`src/rtl/dmc_reader_pkg.sv`:
```
// ---------------------------------------------------------------------------
// dmc_reader_pkg
// Shared constants and types for the APU delta-modulation memory reader.
//   DMC_BASE_ADDR / DMC_WRAP_ADDR : default sample base and wrap addresses
//   dmc_state_t                   : DMA request FSM states
//   OP_*                          : bit positions in the one-hot register select
//   dmc_next_addr()               : sample address walk with wrap past $FFFF
// ---------------------------------------------------------------------------
package dmc_reader_pkg;

  localparam logic [15:0] DMC_BASE_ADDR = 16'hC000;
  localparam logic [15:0] DMC_WRAP_ADDR = 16'h8000;

  typedef enum logic {
    IDLE = 1'b0,
    REQ  = 1'b1
  } dmc_state_t;

  localparam int OP_4010 = 0;
  localparam int OP_4011 = 1;
  localparam int OP_4012 = 2;
  localparam int OP_4013 = 3;

  // The sample pointer does not roll over to $0000; it continues at the wrap
  // address so playback stays inside the cartridge window.
  function automatic logic [15:0] dmc_next_addr(input logic [15:0] addr,
                                                input logic [15:0] wrap);
    return (addr == 16'hFFFF) ? wrap : addr + 16'd1;
  endfunction

endpackage

```
`src/rtl/dmc_reader_addr_counter.sv`:
```
// ---------------------------------------------------------------------------
// dmc_addr_counter
// Owns the current sample address and the 12-bit bytes-remaining count.
// Ports:
//   clk, reset_n     : clock, asynchronous active-low reset
//   load_i           : start playback (cur_addr <= start, count <= length)
//   clear_i          : stop playback (count <= 0); wins over load/step count
//   step_i           : one byte fetched: advance address, decrement count
//   loop_i           : restart from start_addr_i/start_len_i when count hits 0
//   start_addr_i     : programmed sample start address
//   start_len_i      : programmed sample length (bytes)
//   cur_addr_o       : address of the next byte to fetch
//   zero_o           : count == 0
//   last_o           : count == 1 (the next step ends the sample)
// ---------------------------------------------------------------------------
module dmc_addr_counter
  import dmc_reader_pkg::*;
#(
  parameter logic [15:0] WRAP_ADDR = DMC_WRAP_ADDR
) (
  input  logic        clk,
  input  logic        reset_n,
  input  logic        load_i,
  input  logic        clear_i,
  input  logic        step_i,
  input  logic        loop_i,
  input  logic [15:0] start_addr_i,
  input  logic [11:0] start_len_i,
  output logic [15:0] cur_addr_o,
  output logic        zero_o,
  output logic        last_o
);

  logic [15:0] cur_addr_q, cur_addr_d;
  logic [11:0] rem_q, rem_d;

  always_comb begin
    cur_addr_d = cur_addr_q;
    rem_d      = rem_q;

    if (step_i) begin
      cur_addr_d = dmc_next_addr(cur_addr_q, WRAP_ADDR);
      // A step with a zero count is a byte fetched after a mid-request
      // disable: the address still advances but the count stays at zero.
      if (rem_q != 12'd0) begin
        rem_d = rem_q - 12'd1;
        if (rem_q == 12'd1 && loop_i) begin
          cur_addr_d = start_addr_i;
          rem_d      = start_len_i;
        end
      end
    end

    // Register writes override the fetch bookkeeping for the count.
    if (clear_i) begin
      rem_d = 12'd0;
    end else if (load_i) begin
      cur_addr_d = start_addr_i;
      rem_d      = start_len_i;
    end
  end

  always_ff @(posedge clk or negedge reset_n) begin
    if (!reset_n) begin
      cur_addr_q <= 16'h0000;
      rem_q      <= 12'd0;
    end else begin
      cur_addr_q <= cur_addr_d;
      rem_q      <= rem_d;
    end
  end

  assign cur_addr_o = cur_addr_q;
  assign zero_o     = (rem_q == 12'd0);
  assign last_o     = (rem_q == 12'd1);

endmodule

```
`src/rtl/dmc_reader.sv`:
```
// ---------------------------------------------------------------------------
// dmc_reader
// Memory-reader half of the APU delta-modulation channel: holds the sample
// address/length registers, issues one-byte DMA reads, and keeps a one-byte
// sample buffer for the output unit.
// Ports:
//   clk, reset_n        : clock, asynchronous active-low reset
//   cpu_en              : CPU-cycle enable qualifying all register writes
//   op[3:0]             : one-hot select $4010/$4011/$4012/$4013
//   wdata[7:0]          : CPU write data
//   enable_we, enable   : $4015 write strobe and bit-4 value
//   dma_req, dma_addr   : read request and address to the DMA arbiter
//   dma_ack, dma_rdata  : request completion strobe and fetched byte
//   buf_take            : output unit consumes the buffer
//   buf_full, buf_data  : sample buffer status and contents
//   length_status       : bytes remaining != 0
//   irq                 : DMC interrupt flag
// Build option: define DMC_IRQ_EN to implement the interrupt; otherwise irq
// is tied low and the $4010 IRQ-enable bit is ignored.
// ---------------------------------------------------------------------------
module dmc_reader
  import dmc_reader_pkg::*;
#(
  parameter logic [15:0] BASE_ADDR = DMC_BASE_ADDR,
  parameter logic [15:0] WRAP_ADDR = DMC_WRAP_ADDR
) (
  input  logic        clk,
  input  logic        reset_n,
  input  logic        cpu_en,
  input  logic [3:0]  op,
  input  logic [7:0]  wdata,
  input  logic        enable_we,
  input  logic        enable,
  output logic        dma_req,
  output logic [15:0] dma_addr,
  input  logic        dma_ack,
  input  logic [7:0]  dma_rdata,
  input  logic        buf_take,
  output logic        buf_full,
  output logic [7:0]  buf_data,
  output logic        length_status,
  output logic        irq
);

  // Write decode
  logic wr_ctrl, wr_addr, wr_len, wr_enable;
  assign wr_ctrl   = cpu_en & op[OP_4010];
  assign wr_addr   = cpu_en & op[OP_4012];
  assign wr_len    = cpu_en & op[OP_4013];
  assign wr_enable = cpu_en & enable_we;

  // $4011 belongs to the output unit.
  logic unused_op_4011;
  assign unused_op_4011 = op[OP_4011];

  // Channel registers
  logic        loop_q, loop_d;
  logic [15:0] sample_addr_q, sample_addr_d;
  logic [11:0] sample_len_q, sample_len_d;

  always_comb begin
    loop_d        = loop_q;
    sample_addr_d = sample_addr_q;
    sample_len_d  = sample_len_q;
    if (wr_ctrl) loop_d = wdata[6];
    if (wr_addr) sample_addr_d = BASE_ADDR + {2'b00, wdata, 6'b000000};
    if (wr_len)  sample_len_d  = {wdata, 4'b0000} + 12'd1;
  end

  always_ff @(posedge clk or negedge reset_n) begin
    if (!reset_n) begin
      loop_q        <= 1'b0;
      sample_addr_q <= 16'h0000;
      sample_len_q  <= 12'd0;
    end else begin
      loop_q        <= loop_d;
      sample_addr_q <= sample_addr_d;
      sample_len_q  <= sample_len_d;
    end
  end

  // Address / count
  dmc_state_t  state_q, state_d;
  logic        ack;
  logic [15:0] cnt_addr;
  logic        cnt_zero, cnt_last;

  // An ack is only meaningful against an outstanding request.
  assign ack = dma_ack & (state_q == REQ);

  dmc_addr_counter #(
    .WRAP_ADDR (WRAP_ADDR)
  ) u_addr_counter (
    .clk          (clk),
    .reset_n      (reset_n),
    .load_i       (wr_enable & enable & cnt_zero),
    .clear_i      (wr_enable & ~enable),
    .step_i       (ack),
    .loop_i       (loop_q),
    .start_addr_i (sample_addr_q),
    .start_len_i  (sample_len_q),
    .cur_addr_o   (cnt_addr),
    .zero_o       (cnt_zero),
    .last_o       (cnt_last)
  );

  assign length_status = ~cnt_zero;

  // Request FSM and sample buffer
  logic [15:0] dma_addr_q, dma_addr_d;
  logic        buf_full_q, buf_full_d;
  logic [7:0]  buf_data_q, buf_data_d;

  always_comb begin
    state_d    = state_q;
    dma_addr_d = dma_addr_q;
    case (state_q)
      IDLE: begin
        if (!buf_full_q && !cnt_zero) begin
          state_d    = REQ;
          dma_addr_d = cnt_addr;
        end
      end
      REQ: begin
        // Held until the arbiter completes it, even across a disable.
        if (dma_ack) state_d = IDLE;
      end
      default: state_d = IDLE;
    endcase
  end

  always_comb begin
    buf_full_d = buf_full_q;
    buf_data_d = buf_data_q;
    if (ack) begin
      buf_full_d = 1'b1;
      buf_data_d = dma_rdata;
    end else if (buf_take) begin
      buf_full_d = 1'b0;
    end
  end

  always_ff @(posedge clk or negedge reset_n) begin
    if (!reset_n) begin
      state_q    <= IDLE;
      dma_addr_q <= 16'h0000;
      buf_full_q <= 1'b0;
      buf_data_q <= 8'h00;
    end else begin
      state_q    <= state_d;
      dma_addr_q <= dma_addr_d;
      buf_full_q <= buf_full_d;
      buf_data_q <= buf_data_d;
    end
  end

  assign dma_req  = (state_q == REQ);
  assign dma_addr = dma_addr_q;
  assign buf_full = buf_full_q;
  assign buf_data = buf_data_q;

  // Interrupt
`ifdef DMC_IRQ_EN
  logic irq_en_q, irq_en_d;
  logic irq_q, irq_d;

  always_comb begin
    irq_en_d = wr_ctrl ? wdata[7] : irq_en_q;
    irq_d    = irq_q;
    // Uses the post-write enable so a same-cycle $4010 clear suppresses it.
    if (ack && cnt_last && !loop_q && irq_en_d) irq_d = 1'b1;
    if (wr_ctrl && !wdata[7]) irq_d = 1'b0;
    if (wr_enable) irq_d = 1'b0;
  end

  always_ff @(posedge clk or negedge reset_n) begin
    if (!reset_n) begin
      irq_en_q <= 1'b0;
      irq_q    <= 1'b0;
    end else begin
      irq_en_q <= irq_en_d;
      irq_q    <= irq_d;
    end
  end

  assign irq = irq_q;
`else
  logic unused_cnt_last;
  assign unused_cnt_last = cnt_last;
  assign irq = 1'b0;
`endif

endmodule

```
`config.mk`:
```
export PLATFORM = ihp-sg13g2
export DESIGN_NAME = dmc_reader
export DESIGN_NICKNAME = d
export VERILOG_FILES = /design/src/rtl/dmc_reader_pkg.sv /design/src/rtl/dmc_reader_addr_counter.sv /design/src/rtl/dmc_reader.sv
export SDC_FILE = /design/constraint.sdc
export NUM_CORES = 1
export LEC_CHECK = 0
export ABC_AREA = 1
export BUFFER_PORTS_ARGS = -buffer_cell sg13g2_buf_2
export CAP_MARGIN = 40
export CORE_UTILIZATION = 40
export DETAILED_ROUTE_END_ITERATION = 12
export HOLD_SLACK_MARGIN = 0.15
export PLACE_DENSITY = 0.68
export SLEW_MARGIN = 5
export SYNTH_ARGS = -nofsm -noshare
export SYNTH_HDL_FRONTEND = slang
export SYNTH_SLANG_ARGS = --single-unit
```
`constraint.sdc`:
```
create_clock -name clk -period 2.1 [get_ports clk]
set_clock_uncertainty 0.05 [all_clocks]
set_input_delay 0 -clock clk [delete_from_list [all_inputs] [get_ports clk]]
set_output_delay 0 -clock clk [all_outputs]
set_load 0.01 [all_outputs]
```
==> results of run 1 <==
[cell type report]
class,instances,area share (%)
timing repair buffer,115,16.39
sequential,73,45.50
clock buffer,17,4.986
clock inverter,7,0.4848
multi-input combinational,255,29.78
inverter,39,2.770
tie,1,0.09234
[routing by layer]
| metal | routed length [um] | share of wire, % | global-route usage [%] |
|---|---|---|---|
| Metal5 | 0 | 0 | 0 |
| Metal4 | 216 | 1.9 | 0.05326 |
| Metal3 | 4663 | 42 | 9.328 |
| Metal2 | 6236 | 56 | 15.66 |
[sequential cells by signal (all words and copies together) (netlist names)]
signal / cells
u_addr_counter.rem_q: 12
sample_addr_q: 9
dma_req: 1
buf_data: 8
u_addr_counter.cur_addr_o: 16
loop_q: 1
buf_full: 1
dma_addr: 16
sample_len_q: 9
[worst min-delay path by stage]
| stage | depth (start not counted) | slack (ns) | end | startpoint |
|---|---|---|---|---|
| after detailed placement | 2 | 0.1 | buf_full | buf_take |
| final | 7 | 0.18 | u_addr_counter.cur_addr_o[13] | cpu_en |
| after floorplan | 1 | 0.02 | dma_req | dma_ack |
| after global placement | 2 | 0.09 | buf_full | buf_take |
| after CTS | 7 | 0.17 | u_addr_counter.cur_addr_o[13] | cpu_en |
| after global routing | 3 | 0.15 | buf_data[7] | dma_rdata[7] |
[worst max-delay path, delay by kind of cell, from the launching register on]
kind	cells	cell delay, ns
simple gates	8	0.95
flops	1	0.21
buf+inv	1	0.46
compound gates	1	0.09
[report_power, final]
part | switching, mW | internal (mW) | total [mW]
Clock | 0.376 | 0.583 | 0.959
Sequential | 0.220 | 2.55 | 2.77
Combinational | 0.568 | 0.560 | 1.13
Total | 1.16 | 3.70 | 4.86
[metrics by stage]
stage / hold WS [ns] / cell area [um2] / power (mW) / worst slack [ns]
floorplan: 0.02382 / 6222 / 3.473 / 0.8029
global placement: 0.09401 / 6793 / 3.825 / 0.5256
detailed placement: 0.09682 / 6793 / 3.866 / 0.4956
CTS: 0.1656 / 7860 / 4.893 / 0.1903
global route: 0.1534 / 7860 / 5.115 / 0.03560
finish: 0.1767 / 7860 / 4.861 / 0.2090
[cells by family after synthesis]
kind of cell,after synthesis,share of synthesized area [%]
and+or+nand+nor,172,22.54
DFF,73,57.48
AOI/OAI and AO/OA,60,8.836
buffers and inverters,48,4.783
muxes,15,4.374
xor gates and xnor gates,8,1.866
other,1,0.1167
[cell usage after synthesis, drive strengths merged]
library cell   n  area share, %
mux2          15            4.4
nor2b          8            1.2
nand2b         7            1.0
nor4           1           0.17
nand3         12            1.7
tielo          1           0.12
nor3           9            1.5
nor2          29            3.6
nand2         98             12
inv           39            3.5
dfrbpq        73             57
nand4          5           0.87
or2            1           0.15
nand3b         2           0.41
a21oi         15            2.3
buf            9            1.3
xnor2          8            1.9
o21ai         45            6.6
[repair_timing]
item / 4_1_cts / 5_1_grt
hold endpoints to repair: 75 / 0
gates resized for setup: 0 / 0
hold buffers: 39 / 0
[cell usage in the layout, fill, tap and decap left out, types with 8 or more instances in the layout]
cell type | synthesis | routed
mux2_1 | 15 | 15
inv_1 | 36 | 43
nor2b_1 | 8 | 8
nand2_1 | 91 | 91
o21ai_1 | 45 | 45
dfrbpq_1 | 73 | 73
buf_8 | 0 | 16
nand3_1 | 12 | 12
xnor2_1 | 8 | 8
a21oi_1 | 14 | 14
nor2_1 | 25 | 25
buf_2 | 4 | 55
dlygate4sd3_1 | 0 | 39
buf_1 | 4 | 21
==> report_table.html, run 1 <==
<table>
<tr><th>Metric</th><th>Value</th></tr>
<tr><th colspan="2">Cells and area</th></tr>
<tr><td>Fraction of layout instances using a drive strength above 1</td><td>17.55%</td></tr>
<tr><td>Core occupancy in the finished layout</td><td>between 50% and 60%</td></tr>
<tr><td>Multi-input combinational cell area</td><td>0.002341 mm2</td></tr>
<tr><td>Layout filler cell count</td><td>854</td></tr>
<tr><td>Layout Nets</td><td>529</td></tr>
<tr><td>Non-filler cells in the finished layout</td><td>507</td></tr>
<tr><td>Register Area</td><td>between 0.003 and 0.004 mm2</td></tr>
<tr><td>Antenna fix cells</td><td>0</td></tr>
<tr><td>Area growth from synthesis to final layout</td><td>26.33%</td></tr>
<tr><th colspan="2">Critical path</th></tr>
<tr><td>Largest stage delay, worst path</td><td>0.46 ns</td></tr>
<tr><td>Sort of element at the end of the critical path</td><td>flop</td></tr>
<tr><td>Critical path data required time</td><td>around 2.3 ns</td></tr>
<tr><td>Slowest CP cell</td><td>dlygate4sd3_1</td></tr>
<tr><td>Launching point of the worst reg2reg path</td><td>u_addr_counter.rem_q[0]</td></tr>
<tr><td>Arrival time worst endpoint</td><td>2.05 ns</td></tr>
<tr><td>Crit start category</td><td>flop</td></tr>
<tr><td>Maximum fanout count along the critical path</td><td>8</td></tr>
<tr><td>Worst setup path class</td><td>flop to flop</td></tr>
<tr><td>Cells along the critical path</td><td>nor2_2 -&gt; nand2_2 -&gt; nor3_2 -&gt; nand2_2 -&gt; a21oi_2 -&gt; dlygate4sd3_1 -&gt; nor2_2 -&gt; nor2_2 -&gt; nand2_1 -&gt; nand2_1</td></tr>
<tr><td>Cell repeated most along the worst path</td><td>nor2_2</td></tr>
<tr><td>Worst setup startpoint</td><td>u_addr_counter.rem_q[0]</td></tr>
<tr><td>Worst setup endpoint</td><td>u_addr_counter.rem_q[8]</td></tr>
<tr><td>Flop-to-flop setup slack</td><td>0.21 ns</td></tr>
<tr><td>Worst R2R End</td><td>u_addr_counter.rem_q[8]</td></tr>
<tr><td>Worst reg-to-reg path cell count</td><td>10</td></tr>
<tr><th colspan="2">Placement</th></tr>
<tr><td>Buffers on Ports</td><td>52</td></tr>
<tr><td>Routability congestion estimate from global placement</td><td>0.4957</td></tr>
<tr><td>DPL Wire Length</td><td>8.110 mm</td></tr>
<tr><td>Placed Cells</td><td>444</td></tr>
<tr><th colspan="2">Route</th></tr>
<tr><td>DRC errors left</td><td>0</td></tr>
<tr><td>Total detailed-routing wirelength</td><td>11.12 mm</td></tr>
<tr><td>Number of iterations in the first detailed-routing pass</td><td>4</td></tr>
<tr><td>DR vias/cell</td><td>around 5.6</td></tr>
<tr><td>Iter 0 DRT Violations</td><td>123</td></tr>
<tr><td>Antenna violation net count after detailed routing</td><td>0</td></tr>
<tr><td>Vias after detailed routing</td><td>~2800</td></tr>
<tr><td>Per-cell routed wire length</td><td>21.92 um</td></tr>
<tr><th colspan="2">Clock tree</th></tr>
<tr><td>Root Driver</td><td>buf_4</td></tr>
<tr><td>Worst-case clock buffer depth</td><td>2</td></tr>
<tr><td>Cts bufs inserted</td><td>17</td></tr>
<tr><td>CTS tree</td><td>built</td></tr>
<tr><td>Number of clock sinks seen by CTS</td><td>73</td></tr>
<tr><td>Worst-Skew Late Latency</td><td>between 0.3 and 0.4 ns</td></tr>
<tr><td>Total number of H-tree levels</td><td>4</td></tr>
<tr><td>Number of setup buffers added after CTS</td><td>0</td></tr>
<tr><td>Clock transition at the registers of the reported paths</td><td>0.03 ns</td></tr>
<tr><th colspan="2">STA</th></tr>
<tr><td>Fmax achieved</td><td>528.8 MHz</td></tr>
<tr><td>Max-slew violation count</td><td>0</td></tr>
<tr><td>Pins over their fanout limit</td><td>1</td></tr>
<tr><td>Min cycle time layout</td><td>1.891 ns</td></tr>
<tr><td>Remaining max-slew budget at the tightest pin</td><td>85.31%</td></tr>
<tr><td>Sum of negative setup slack</td><td>0 ns</td></tr>
<tr><td>Count of final setup violators</td><td>0</td></tr>
<tr><td>Worst Tran Pin Value</td><td>0.3684 ns</td></tr>
<tr><td>Final period utilization</td><td>between 90% and 100%</td></tr>
<tr><td>Final Hold Viols</td><td>0</td></tr>
<tr><td>Unrepaired setup endpoints after global routing</td><td>false</td></tr>
<tr><th colspan="2">Global route</th></tr>
<tr><td>Tot GR Track Use</td><td>6.068%</td></tr>
<tr><td>Wire length of the first global-routing pass</td><td>17.88 mm</td></tr>
<tr><td>Largest net degree at the start of global routing</td><td>17</td></tr>
<tr><td>Vias in the first global route</td><td>2904</td></tr>
<tr><td>Number of antenna violations at the first check in global routing</td><td>0</td></tr>
<tr><td>Final global-route overflow total</td><td>0</td></tr>
<tr><th colspan="2">Synth</th></tr>
<tr><td>Avg Synthesized Cell Area</td><td>between 15 and 20 um2</td></tr>
<tr><td>Sequential element share of the synthesized area</td><td>57.48%</td></tr>
<tr><td>Number of cells produced by synthesis</td><td>377</td></tr>
<tr><td>Mapped cell area</td><td>0.006222 mm2</td></tr>
<tr><td>Yosys reg bits</td><td>73</td></tr>
<tr><td>Yosys warnings</td><td>1</td></tr>
<tr><td>Post-synth net total</td><td>404</td></tr>
<tr><td>Yosys cell types</td><td>25</td></tr>
<tr><th colspan="2">Flow run</th></tr>
<tr><td>Max-Cap Viols</td><td>0</td></tr>
<tr><th colspan="2">Floorplan</th></tr>
<tr><td>Core footprint</td><td>0.01504 mm2</td></tr>
<tr><td>Area of the die</td><td>0.02551 mm2</td></tr>
<tr><td>Count of standard-cell rows</td><td>32</td></tr>
<tr><td>Die outline width</td><td>159.7 um</td></tr>
<tr><td>N_taps</td><td>0</td></tr>
<tr><td>Number of placed I/O pins</td><td>55</td></tr>
<tr><td>Effective utilization at floorplan</td><td>about 41%</td></tr>
<tr><td>Vertical die dimension</td><td>~160 um</td></tr>
<tr><th colspan="2">Status</th></tr>
<tr><td>Status</td><td>complete, but fails checks</td></tr>
<tr><td>Violations in the final reports</td><td>fanout limit</td></tr>
<tr><th colspan="2">Power</th></tr>
<tr><td>Worst vdd rail ir drop</td><td>0.007986 V</td></tr>
<tr><td>Leakage power</td><td>497.4 nW</td></tr>
<tr><td>Power Dens Cells</td><td>618.5 mW/mm2</td></tr>
<tr><th colspan="2">Worst hold path</th></tr>
<tr><td>HP Class</td><td>primary input to flop</td></tr>
</table>
(Power assumes the default switching activity.)
==> inputs of run 2 (changes only) <==
--- a/config.mk
+++ b/config.mk
@@ -7,5 +7,5 @@
 export LEC_CHECK = 0
 export ABC_AREA = 1
-export BUFFER_PORTS_ARGS = -buffer_cell sg13g2_buf_2
+export BUFFER_PORTS_ARGS = -buffer_cell sg13g2_buf_4
 export CAP_MARGIN = 40
 export CORE_UTILIZATION = 40
==> constraint.sdc (replaced) <==
create_clock -name clk -period 2.1 [get_ports clk]
set_clock_uncertainty 0.05 [all_clocks]
set_input_delay 0.21 -clock clk [delete_from_list [all_inputs] [get_ports clk]]
set_output_delay 0.21 -clock clk [all_outputs]
set_load 0.01 [all_outputs]
==> run 2 against run 1 <==
The flow still finishes with violations (fanout limit). Via count decreased by 1.6%. Critical path depth is 1 lower. Power up 1.8%. Maximum frequency grew 11%. Hold slack better by 0.062 ns. Core utilization is 0.98 points higher. First-iteration DRC count down 14%. Setup slack improved by 0.19 ns. Non-clock buffer count decreased by 7. Highest routed layer unchanged.
==> report_table.html, run 2 (same netlist as run 1, synthesis figures left out) <==
<table>
<tr><th>Metric</th><th>Value</th></tr>
<tr><th colspan="2">Status</th></tr>
<tr><td>Status</td><td>complete, but fails checks (unchanged)</td></tr>
<tr><td>Violations in the final reports</td><td>fanout limit (unchanged)</td></tr>
<tr><th colspan="2">Global route</th></tr>
<tr><td>Vias in the first global route</td><td>2869 (was 2904)</td></tr>
<tr><td>Wire length of the first global-routing pass</td><td>18.06 mm (was 17.88 mm)</td></tr>
<tr><td>Final global-route overflow total</td><td>0 (unchanged)</td></tr>
<tr><td>Number of antenna violations at the first check in global routing</td><td>0 (unchanged)</td></tr>
<tr><td>Largest net degree at the start of global routing</td><td>17 (unchanged)</td></tr>
<tr><td>Tot GR Track Use</td><td>6.122% (was 6.068%)</td></tr>
<tr><th colspan="2">Critical path</th></tr>
<tr><td>Slowest CP cell</td><td>dfrbpq_1 (was dlygate4sd3_1)</td></tr>
<tr><td>Arrival time worst endpoint</td><td>1.85 ns (was 2.05 ns)</td></tr>
<tr><td>Worst reg-to-reg path cell count</td><td>9 (was 10)</td></tr>
<tr><td>Flop-to-flop setup slack</td><td>0.40 ns (was 0.21 ns)</td></tr>
<tr><td>Sort of element at the end of the critical path</td><td>flop (unchanged)</td></tr>
<tr><td>Critical path data required time</td><td>2.25 ns (was 2.26 ns)</td></tr>
<tr><td>Cells along the critical path</td><td>nor2_2 -&gt; nand2_2 -&gt; nor3_2 -&gt; nand2_2 -&gt; nand3_1 -&gt; buf_1 -&gt; buf_1 -&gt; nand2_1 -&gt; o21ai_1 (was nor2_2 -&gt; nand2_2 -&gt; nor3_2 -&gt; nand2_2 -&gt; a21oi_2 -&gt; dlygate4sd3_1 -&gt; nor2_2 -&gt; nor2_2 -&gt; nand2_1 -&gt; nand2_1)</td></tr>
<tr><td>Launching point of the worst reg2reg path</td><td>u_addr_counter.rem_q[0] (unchanged)</td></tr>
<tr><td>Worst R2R End</td><td>dma_addr[9] (was u_addr_counter.rem_q[8])</td></tr>
<tr><td>Largest stage delay, worst path</td><td>0.22 ns (was 0.46 ns)</td></tr>
<tr><td>Worst setup endpoint</td><td>dma_addr[9] (was u_addr_counter.rem_q[8])</td></tr>
<tr><td>Worst setup startpoint</td><td>u_addr_counter.rem_q[0] (unchanged)</td></tr>
<tr><td>Crit start category</td><td>flop (unchanged)</td></tr>
<tr><td>Worst setup path class</td><td>flop to flop (unchanged)</td></tr>
<tr><td>Maximum fanout count along the critical path</td><td>8 (unchanged)</td></tr>
<tr><th colspan="2">STA</th></tr>
<tr><td>Worst-case hold slack</td><td>0.2390 ns (was 0.1767 ns)</td></tr>
<tr><td>Final period utilization</td><td>81.09% (was 90.05%)</td></tr>
<tr><td>Unrepaired setup endpoints after global routing</td><td>false (unchanged)</td></tr>
<tr><td>Pins over their fanout limit</td><td>1 (unchanged)</td></tr>
<tr><td>Min cycle time layout</td><td>1.703 ns (was 1.891 ns)</td></tr>
<tr><td>Fmax achieved</td><td>587.2 MHz (was 528.8 MHz)</td></tr>
<tr><td>Remaining max-slew budget at the tightest pin</td><td>85.32% (was 85.31%)</td></tr>
<tr><td>Worst Tran Pin Value</td><td>0.3682 ns (was 0.3684 ns)</td></tr>
<tr><td>Final Hold Viols</td><td>0 (unchanged)</td></tr>
<tr><td>Count of final setup violators</td><td>0 (unchanged)</td></tr>
<tr><td>Sum of negative setup slack</td><td>0 ns (unchanged)</td></tr>
<tr><td>Max-slew violation count</td><td>0 (unchanged)</td></tr>
<tr><th colspan="2">Cells and area</th></tr>
<tr><td>Antenna fix cells</td><td>0 (unchanged)</td></tr>
<tr><td>Fraction of layout instances using a drive strength above 1</td><td>17.40% (was 17.55%)</td></tr>
<tr><td>Layout Nets</td><td>522 (was 529)</td></tr>
<tr><td>Area growth from synthesis to final layout</td><td>28.70% (was 26.33%)</td></tr>
<tr><td>Leading cell type in the layout, fill and taps excluded</td><td>nand2_1 (unchanged)</td></tr>
<tr><td>Commonest cells after routing, fill and taps aside</td><td>nand2_1 (91), dfrbpq_1 (73), buf_4 (53) (was nand2_1 (91), dfrbpq_1 (73), buf_2 (55))</td></tr>
<tr><th colspan="2">Floorplan</th></tr>
<tr><td>Vertical die dimension</td><td>159.7 um (unchanged)</td></tr>
<tr><td>Count of standard-cell rows</td><td>32 (unchanged)</td></tr>
<tr><td>Effective utilization at floorplan</td><td>41.37% (unchanged)</td></tr>
<tr><td>Area of the die</td><td>0.02551 mm2 (unchanged)</td></tr>
<tr><td>Core footprint</td><td>0.01504 mm2 (unchanged)</td></tr>
<tr><td>Number of placed I/O pins</td><td>55 (unchanged)</td></tr>
<tr><td>N_taps</td><td>0 (unchanged)</td></tr>
<tr><td>Die outline width</td><td>159.7 um (unchanged)</td></tr>
<tr><th colspan="2">Power</th></tr>
<tr><td>Worst vdd rail ir drop</td><td>0.008565 V (was 0.007986 V)</td></tr>
<tr><td>Sequential cell fraction of total power</td><td>56.3% (was 57.1%)</td></tr>
<tr><td>Switching component of the power</td><td>1.167 mW (was 1.164 mW)</td></tr>
<tr><td>Combinational fraction of design power</td><td>24.6% (was 23.2%)</td></tr>
<tr><td>Part of the power in the clock network</td><td>19.2% (was 19.7%)</td></tr>
<tr><td>Internal cell power</td><td>3.782 mW (was 3.697 mW)</td></tr>
<tr><td>Leakage power</td><td>499.0 nW (was 497.4 nW)</td></tr>
<tr><td>Power Dens Cells</td><td>618.1 mW/mm2 (was 618.5 mW/mm2)</td></tr>
<tr><td>Share of total power consumed by net switching</td><td>23.57% (was 23.94%)</td></tr>
<tr><th colspan="2">Placement</th></tr>
<tr><td>Routability congestion estimate from global placement</td><td>0.4973 (was 0.4957)</td></tr>
<tr><td>Buffers on Ports</td><td>52 (unchanged)</td></tr>
<tr><td>DPL Wire Length</td><td>8.433 mm (was 8.110 mm)</td></tr>
<tr><th colspan="2">Route</th></tr>
<tr><td>Per-cell routed wire length</td><td>21.97 um (was 21.92 um)</td></tr>
<tr><td>Antenna violation net count after detailed routing</td><td>0 (unchanged)</td></tr>
<tr><td>Total detailed-routing wirelength</td><td>10.98 mm (was 11.12 mm)</td></tr>
<tr><td>DRC errors left</td><td>0 (unchanged)</td></tr>
<tr><td>Iter 0 DRT Violations</td><td>106 (was 123)</td></tr>
<tr><td>Vias after detailed routing</td><td>2769 (was 2814)</td></tr>
<tr><td>Number of iterations in the first detailed-routing pass</td><td>4 (unchanged)</td></tr>
<tr><td>DR vias/cell</td><td>5.538 (was 5.550)</td></tr>
<tr><th colspan="2">Clock tree</th></tr>
<tr><td>Cts bufs inserted</td><td>17 (unchanged)</td></tr>
<tr><td>Total number of H-tree levels</td><td>4 (unchanged)</td></tr>
<tr><td>Clock transition at the registers of the reported paths</td><td>0.03 ns (about the same)</td></tr>
<tr><td>Worst-Skew Late Latency</td><td>0.33 ns (about the same)</td></tr>
<tr><td>Worst-case clock buffer depth</td><td>2 (unchanged)</td></tr>
<tr><td>Number of clock sinks seen by CTS</td><td>73 (unchanged)</td></tr>
<tr><td>CTS tree</td><td>built (unchanged)</td></tr>
<tr><td>Root Driver</td><td>buf_4 (unchanged)</td></tr>
<tr><th colspan="2">Flow run</th></tr>
<tr><td>Max-Cap Viols</td><td>0 (unchanged)</td></tr>
<tr><th colspan="2">Worst hold path</th></tr>
<tr><td>HP Class</td><td>flop to flop (was primary input to flop)</td></tr>
</table>
==> run 2: critical path: cells and delay by family, from the launching register on <==
kind	cells	cell delay [ns]
buf+inv	2	0.34
flops	1	0.22
simple gates	6	0.92
compound gates	1	0.04
==> run 2: cell type report <==
type / instances / area (um2)
fillers: 816 / 7031
flip-flops and latches: 73 / 3576
multi-input cells: 255 / 2341
repair buffers: 108 / 1435
clock buffers: 17 / 391.9
inverters: 39 / 217.7
clock inverters: 7 / 38.10
tie cells: 1 / 7.258
==> run 2: worst min path at each step <==
stage | startpoint | to | cells past startpoint
after floorplan | sample_addr_q[14] | sample_addr_q[14] | 1
after global placement | sample_addr_q[14] | sample_addr_q[14] | 1
after detailed placement | sample_addr_q[8] | u_addr_counter.cur_addr_o[8] | 2
after CTS | sample_addr_q[8] | u_addr_counter.cur_addr_o[8] | 2
after global routing | sample_addr_q[8] | u_addr_counter.cur_addr_o[8] | 2
final | sample_addr_q[8] | u_addr_counter.cur_addr_o[8] | 2
==> run 2: stage by stage <==
step                      setup slack (ns)  util [%]  total power, mW  instances  area (um2)
final                               0.3971     53.25            4.949        500        8007
after global routing                0.2320     53.25            5.216        500        8007
after CTS                           0.4159     53.25            4.991        500        8007
after detailed placement            0.4226     47.13            3.993        446        7087
after global placement              0.4459     47.13            3.947        446        7087
after floorplan                     0.8029         -            3.473        377        6222
==> run 2: routing by layer <==
metal   vias to the layer above  share of wire (%)  track usage [%]  wire length (um)
Metal3                       41                 42            9.355              4605
Metal1                     1515                  -                -                 -
Metal5                        -                  0                0                 0
Metal4                        0                1.6                0               175
Metal2                     1213                 56            15.92              6202
==> run 2: repair_timing <==
| action | 4_1_cts | 5_1_grt |
|---|---|---|
| hold buffers | 30 | 0 |
| gates resized for setup | 0 | 0 |
| endpoints found under the hold margin | 34 | 0 |
| setup buffers | 0 | 0 |
==> run 2: power groups by stage <==
stage                     Combinational (mW)  Sequential (mW)  Clock, mW
after detailed placement                1.19             2.81          0
after global routing                    1.35             2.84       1.02
after CTS                               1.23             2.79      0.967
final                                   1.22             2.79      0.948
after floorplan                        0.687             2.79          0
after global placement                  1.16             2.79          0
==> inputs of run 3 (changes only) <==
clock period = 1.7 ns   (was 2.1 ns; I/O delays follow)
==> run 3 against run 2 <==
The run still ends with fanout limit unresolved. Sequential share of layout area shrank 0.29 points. Final area grew 0.66%. Die area is the same. Clock-buffer cell count is the same. Combinational power grew 26%. Critical path depth shrank 2.
==> report_table.html, run 3 (same netlist as run 1, synthesis figures left out) <==
<table>
<tr><th>Metric</th><th>Value</th></tr>
<tr><th colspan="2">Critical path</th></tr>
<tr><td>Worst setup path class</td><td>flop to output port (was flop to flop)</td></tr>
<tr><td>Worst setup endpoint</td><td>length_status (was dma_addr[9])</td></tr>
<tr><td>Worst R2R End</td><td>u_addr_counter.rem_q[2] (was dma_addr[9])</td></tr>
<tr><td>Crit start category</td><td>flop (unchanged)</td></tr>
<tr><td>Launching point of the worst reg2reg path</td><td>u_addr_counter.rem_q[5] (was u_addr_counter.rem_q[0])</td></tr>
<tr><td>Arrival time worst endpoint</td><td>1.31 ns (was 1.85 ns)</td></tr>
<tr><td>Flop-to-flop setup slack</td><td>0.20 ns (was 0.40 ns)</td></tr>
<tr><td>Maximum fanout count along the critical path</td><td>6 (was 8)</td></tr>
<tr><td>Critical path data required time</td><td>1.48 ns (was 2.25 ns)</td></tr>
<tr><td>Worst setup startpoint</td><td>u_addr_counter.rem_q[5] (was u_addr_counter.rem_q[0])</td></tr>
<tr><td>Worst reg-to-reg path cell count</td><td>7 (was 9)</td></tr>
<tr><td>Sort of element at the end of the critical path</td><td>output port (was flop)</td></tr>
<tr><th colspan="2">Status</th></tr>
<tr><td>Violations in the final reports</td><td>fanout limit (unchanged)</td></tr>
<tr><td>Status</td><td>complete, but fails checks (unchanged)</td></tr>
<tr><th colspan="2">Clock tree</th></tr>
<tr><td>Cts bufs inserted</td><td>17 (unchanged)</td></tr>
<tr><td>Root Driver</td><td>buf_4 (unchanged)</td></tr>
<tr><td>Worst-case clock buffer depth</td><td>2 (unchanged)</td></tr>
<tr><td>Number of clock sinks seen by CTS</td><td>73 (unchanged)</td></tr>
<tr><td>Clock transition at the registers of the reported paths</td><td>0.03 ns (about the same)</td></tr>
<tr><td>Worst-Skew Late Latency</td><td>0.33 ns (about the same)</td></tr>
<tr><td>Total number of H-tree levels</td><td>4 (unchanged)</td></tr>
<tr><td>CTS tree</td><td>built (unchanged)</td></tr>
<tr><th colspan="2">STA</th></tr>
<tr><td>Final period utilization</td><td>90.15%</td></tr>
<tr><td>Final Hold Viols</td><td>0 (unchanged)</td></tr>
<tr><td>Unrepaired setup endpoints after global routing</td><td>false (unchanged)</td></tr>
<tr><td>Setup slack after layout</td><td>0.1674 ns (was 0.3971 ns)</td></tr>
<tr><td>Count of final setup violators</td><td>0 (unchanged)</td></tr>
<tr><td>Min cycle time layout</td><td>~1.5 ns</td></tr>
<tr><td>Sum of negative setup slack</td><td>0 ns (unchanged)</td></tr>
<tr><td>Fmax achieved</td><td>652.5 MHz</td></tr>
<tr><td>Pins over their fanout limit</td><td>1 (unchanged)</td></tr>
<tr><td>Max-slew violation count</td><td>0 (unchanged)</td></tr>
<tr><td>Worst Tran Pin Value</td><td>0.3431 ns (was 0.3682 ns)</td></tr>
<tr><td>Remaining max-slew budget at the tightest pin</td><td>86.32% (was 85.32%)</td></tr>
<tr><th colspan="2">Power</th></tr>
<tr><td>Power Dens Cells</td><td>765.8 mW/mm2 (was 618.1 mW/mm2)</td></tr>
<tr><td>Worst vdd rail ir drop</td><td>0.01048 V (was 0.008565 V)</td></tr>
<tr><td>Leakage power</td><td>491.3 nW (was 499.0 nW)</td></tr>
<tr><th colspan="2">Placement</th></tr>
<tr><td>Area post-placement</td><td>0.007131 mm2 (was 0.007087 mm2)</td></tr>
<tr><td>DPL Wire Length</td><td>8.396 mm (was 8.433 mm)</td></tr>
<tr><td>Routability congestion estimate from global placement</td><td>0.4965 (was 0.4973)</td></tr>
<tr><td>Buffers on Ports</td><td>52 (unchanged)</td></tr>
<tr><td>Placement-stage worst setup slack</td><td>0.1732 ns (was 0.4226 ns)</td></tr>
<tr><th colspan="2">Floorplan</th></tr>
<tr><td>N_taps</td><td>0 (unchanged)</td></tr>
<tr><td>Die outline width</td><td>159.7 um (unchanged)</td></tr>
<tr><td>Vertical die dimension</td><td>159.7 um (unchanged)</td></tr>
<tr><td>Count of standard-cell rows</td><td>32 (unchanged)</td></tr>
<tr><td>Core footprint</td><td>0.01504 mm2 (unchanged)</td></tr>
<tr><td>Number of placed I/O pins</td><td>55 (unchanged)</td></tr>
<tr><td>Effective utilization at floorplan</td><td>41.37% (unchanged)</td></tr>
<tr><td>Area of the die</td><td>0.02551 mm2 (unchanged)</td></tr>
<tr><th colspan="2">Cells and area</th></tr>
<tr><td>Area growth from synthesis to final layout</td><td>29.54% (was 28.70%)</td></tr>
<tr><td>Post-route cell area</td><td>0.008060 mm2 (was 0.008007 mm2)</td></tr>
<tr><td>Layout Nets</td><td>527 (was 522)</td></tr>
<tr><td>Antenna fix cells</td><td>0 (unchanged)</td></tr>
<tr><td>Leading cell type in the layout, fill and taps excluded</td><td>nand2_1 (unchanged)</td></tr>
<tr><td>Fraction of layout instances using a drive strength above 1</td><td>17.62% (was 17.40%)</td></tr>
<tr><td>Commonest cells after routing, fill and taps aside</td><td>nand2_1 (91), dfrbpq_1 (73), buf_4 (54) (was nand2_1 (91), dfrbpq_1 (73), buf_4 (53))</td></tr>
<tr><th colspan="2">Route</th></tr>
<tr><td>Antenna violation net count after detailed routing</td><td>0 (unchanged)</td></tr>
<tr><td>Number of iterations in the first detailed-routing pass</td><td>4 (unchanged)</td></tr>
<tr><td>Total detailed-routing wirelength</td><td>11.15 mm (was 10.98 mm)</td></tr>
<tr><td>DRC errors left</td><td>0 (unchanged)</td></tr>
<tr><td>Per-cell routed wire length</td><td>22.08 um (was 21.97 um)</td></tr>
<tr><td>DR vias/cell</td><td>5.612 (was 5.538)</td></tr>
<tr><td>Vias after detailed routing</td><td>2834 (was 2769)</td></tr>
<tr><td>Iter 0 DRT Violations</td><td>124 (was 106)</td></tr>
<tr><th colspan="2">Worst hold path</th></tr>
<tr><td>Worst hold path startpoint</td><td>enable_we (was sample_addr_q[8])</td></tr>
<tr><td>HP Class</td><td>primary input to flop (was flop to flop)</td></tr>
<tr><th colspan="2">Global route</th></tr>
<tr><td>Number of antenna violations at the first check in global routing</td><td>0 (unchanged)</td></tr>
<tr><td>Wire length of the first global-routing pass</td><td>18.19 mm (was 18.06 mm)</td></tr>
<tr><td>Tot GR Track Use</td><td>6.191% (was 6.122%)</td></tr>
<tr><td>Largest net degree at the start of global routing</td><td>17 (unchanged)</td></tr>
<tr><td>Vias in the first global route</td><td>2925 (was 2869)</td></tr>
<tr><td>Final global-route overflow total</td><td>0 (unchanged)</td></tr>
<tr><th colspan="2">Flow run</th></tr>
<tr><td>Max-Cap Viols</td><td>0 (unchanged)</td></tr>
</table>
==> run 3: cell types whose count changed in the layout (fill, tap and decap cells not counted), sizes merged <==
cell and change:
dlygate4sd3 -1, buf +6
==> run 3: critical path, cell delays in order, from the launching register on <==
cell and delay, ns:
dfrbpq_1 0.20, nor2_1 0.11, nand2_2 0.09, nor3_2 0.20, nand2_2 0.12, buf_4 0.10
buf_1 0.07, buf_4 0.08
==> run 3: worst min-delay path by stage <==
stage / endpoint / slack [ns] / depth (start not counted)
detailed placement: sample_addr_q[14] / 0.23 / 1
global route: u_addr_counter.rem_q[9] / 0.23 / 6
finish: u_addr_counter.rem_q[9] / 0.19 / 6
CTS: u_addr_counter.rem_q[9] / 0.20 / 6
global placement: sample_addr_q[14] / 0.23 / 1
floorplan: dma_req / 0.19 / 1
==> run 3: per-stage QoR <==
stage	power, mW	utilization, %	std cells	hold WS [ns]
finish	6.172	53.60	505	0.1950
global placement	4.910	47.42	450	0.2256
floorplan	4.290	-	377	0.1938
global route	6.502	53.60	505	0.2266
CTS	6.220	53.43	503	0.1965
detailed placement	4.971	47.42	450	0.2258
==> run 3: area by class of cell <==
type                    instances  area, um2
clock buffers                  17      391.9
clock inverters                 7      38.10
fillers                       836       6978
inverters                      39      217.7
multi-input cells             255       2344
flip-flops and latches         73       3576
tie cells                       1      7.258
repair buffers                113       1484
==> run 3: where the power goes <==
group / switching [mW] / internal [mW] / total [mW]
clock network: 0.466 / 0.721 / 1.19
logic: 0.717 / 0.825 / 1.54
registers: 0.287 / 3.16 / 3.44
==> run 3: per-layer routing <==
layer | part of all wire [%] | vias up | global-route usage [%] | wire length (um)
Metal5 | 0 | - | 0 | 0
Metal4 | 1.8 | 0 | 0 | 200
Metal3 | 42 | 38 | 9.328 | 4703
Metal2 | 56 | 1260 | 16.28 | 6247
Metal1 | - | 1536 | - | -
==> run 3: repair_timing <==
item | CTS | global route
hold endpoints to repair | 36 | 0
setup buffers | 0 | 2
resized for setup | 0 | 1
endpoints found under the setup margin | 0 | 4
hold buffers | 29 | 0
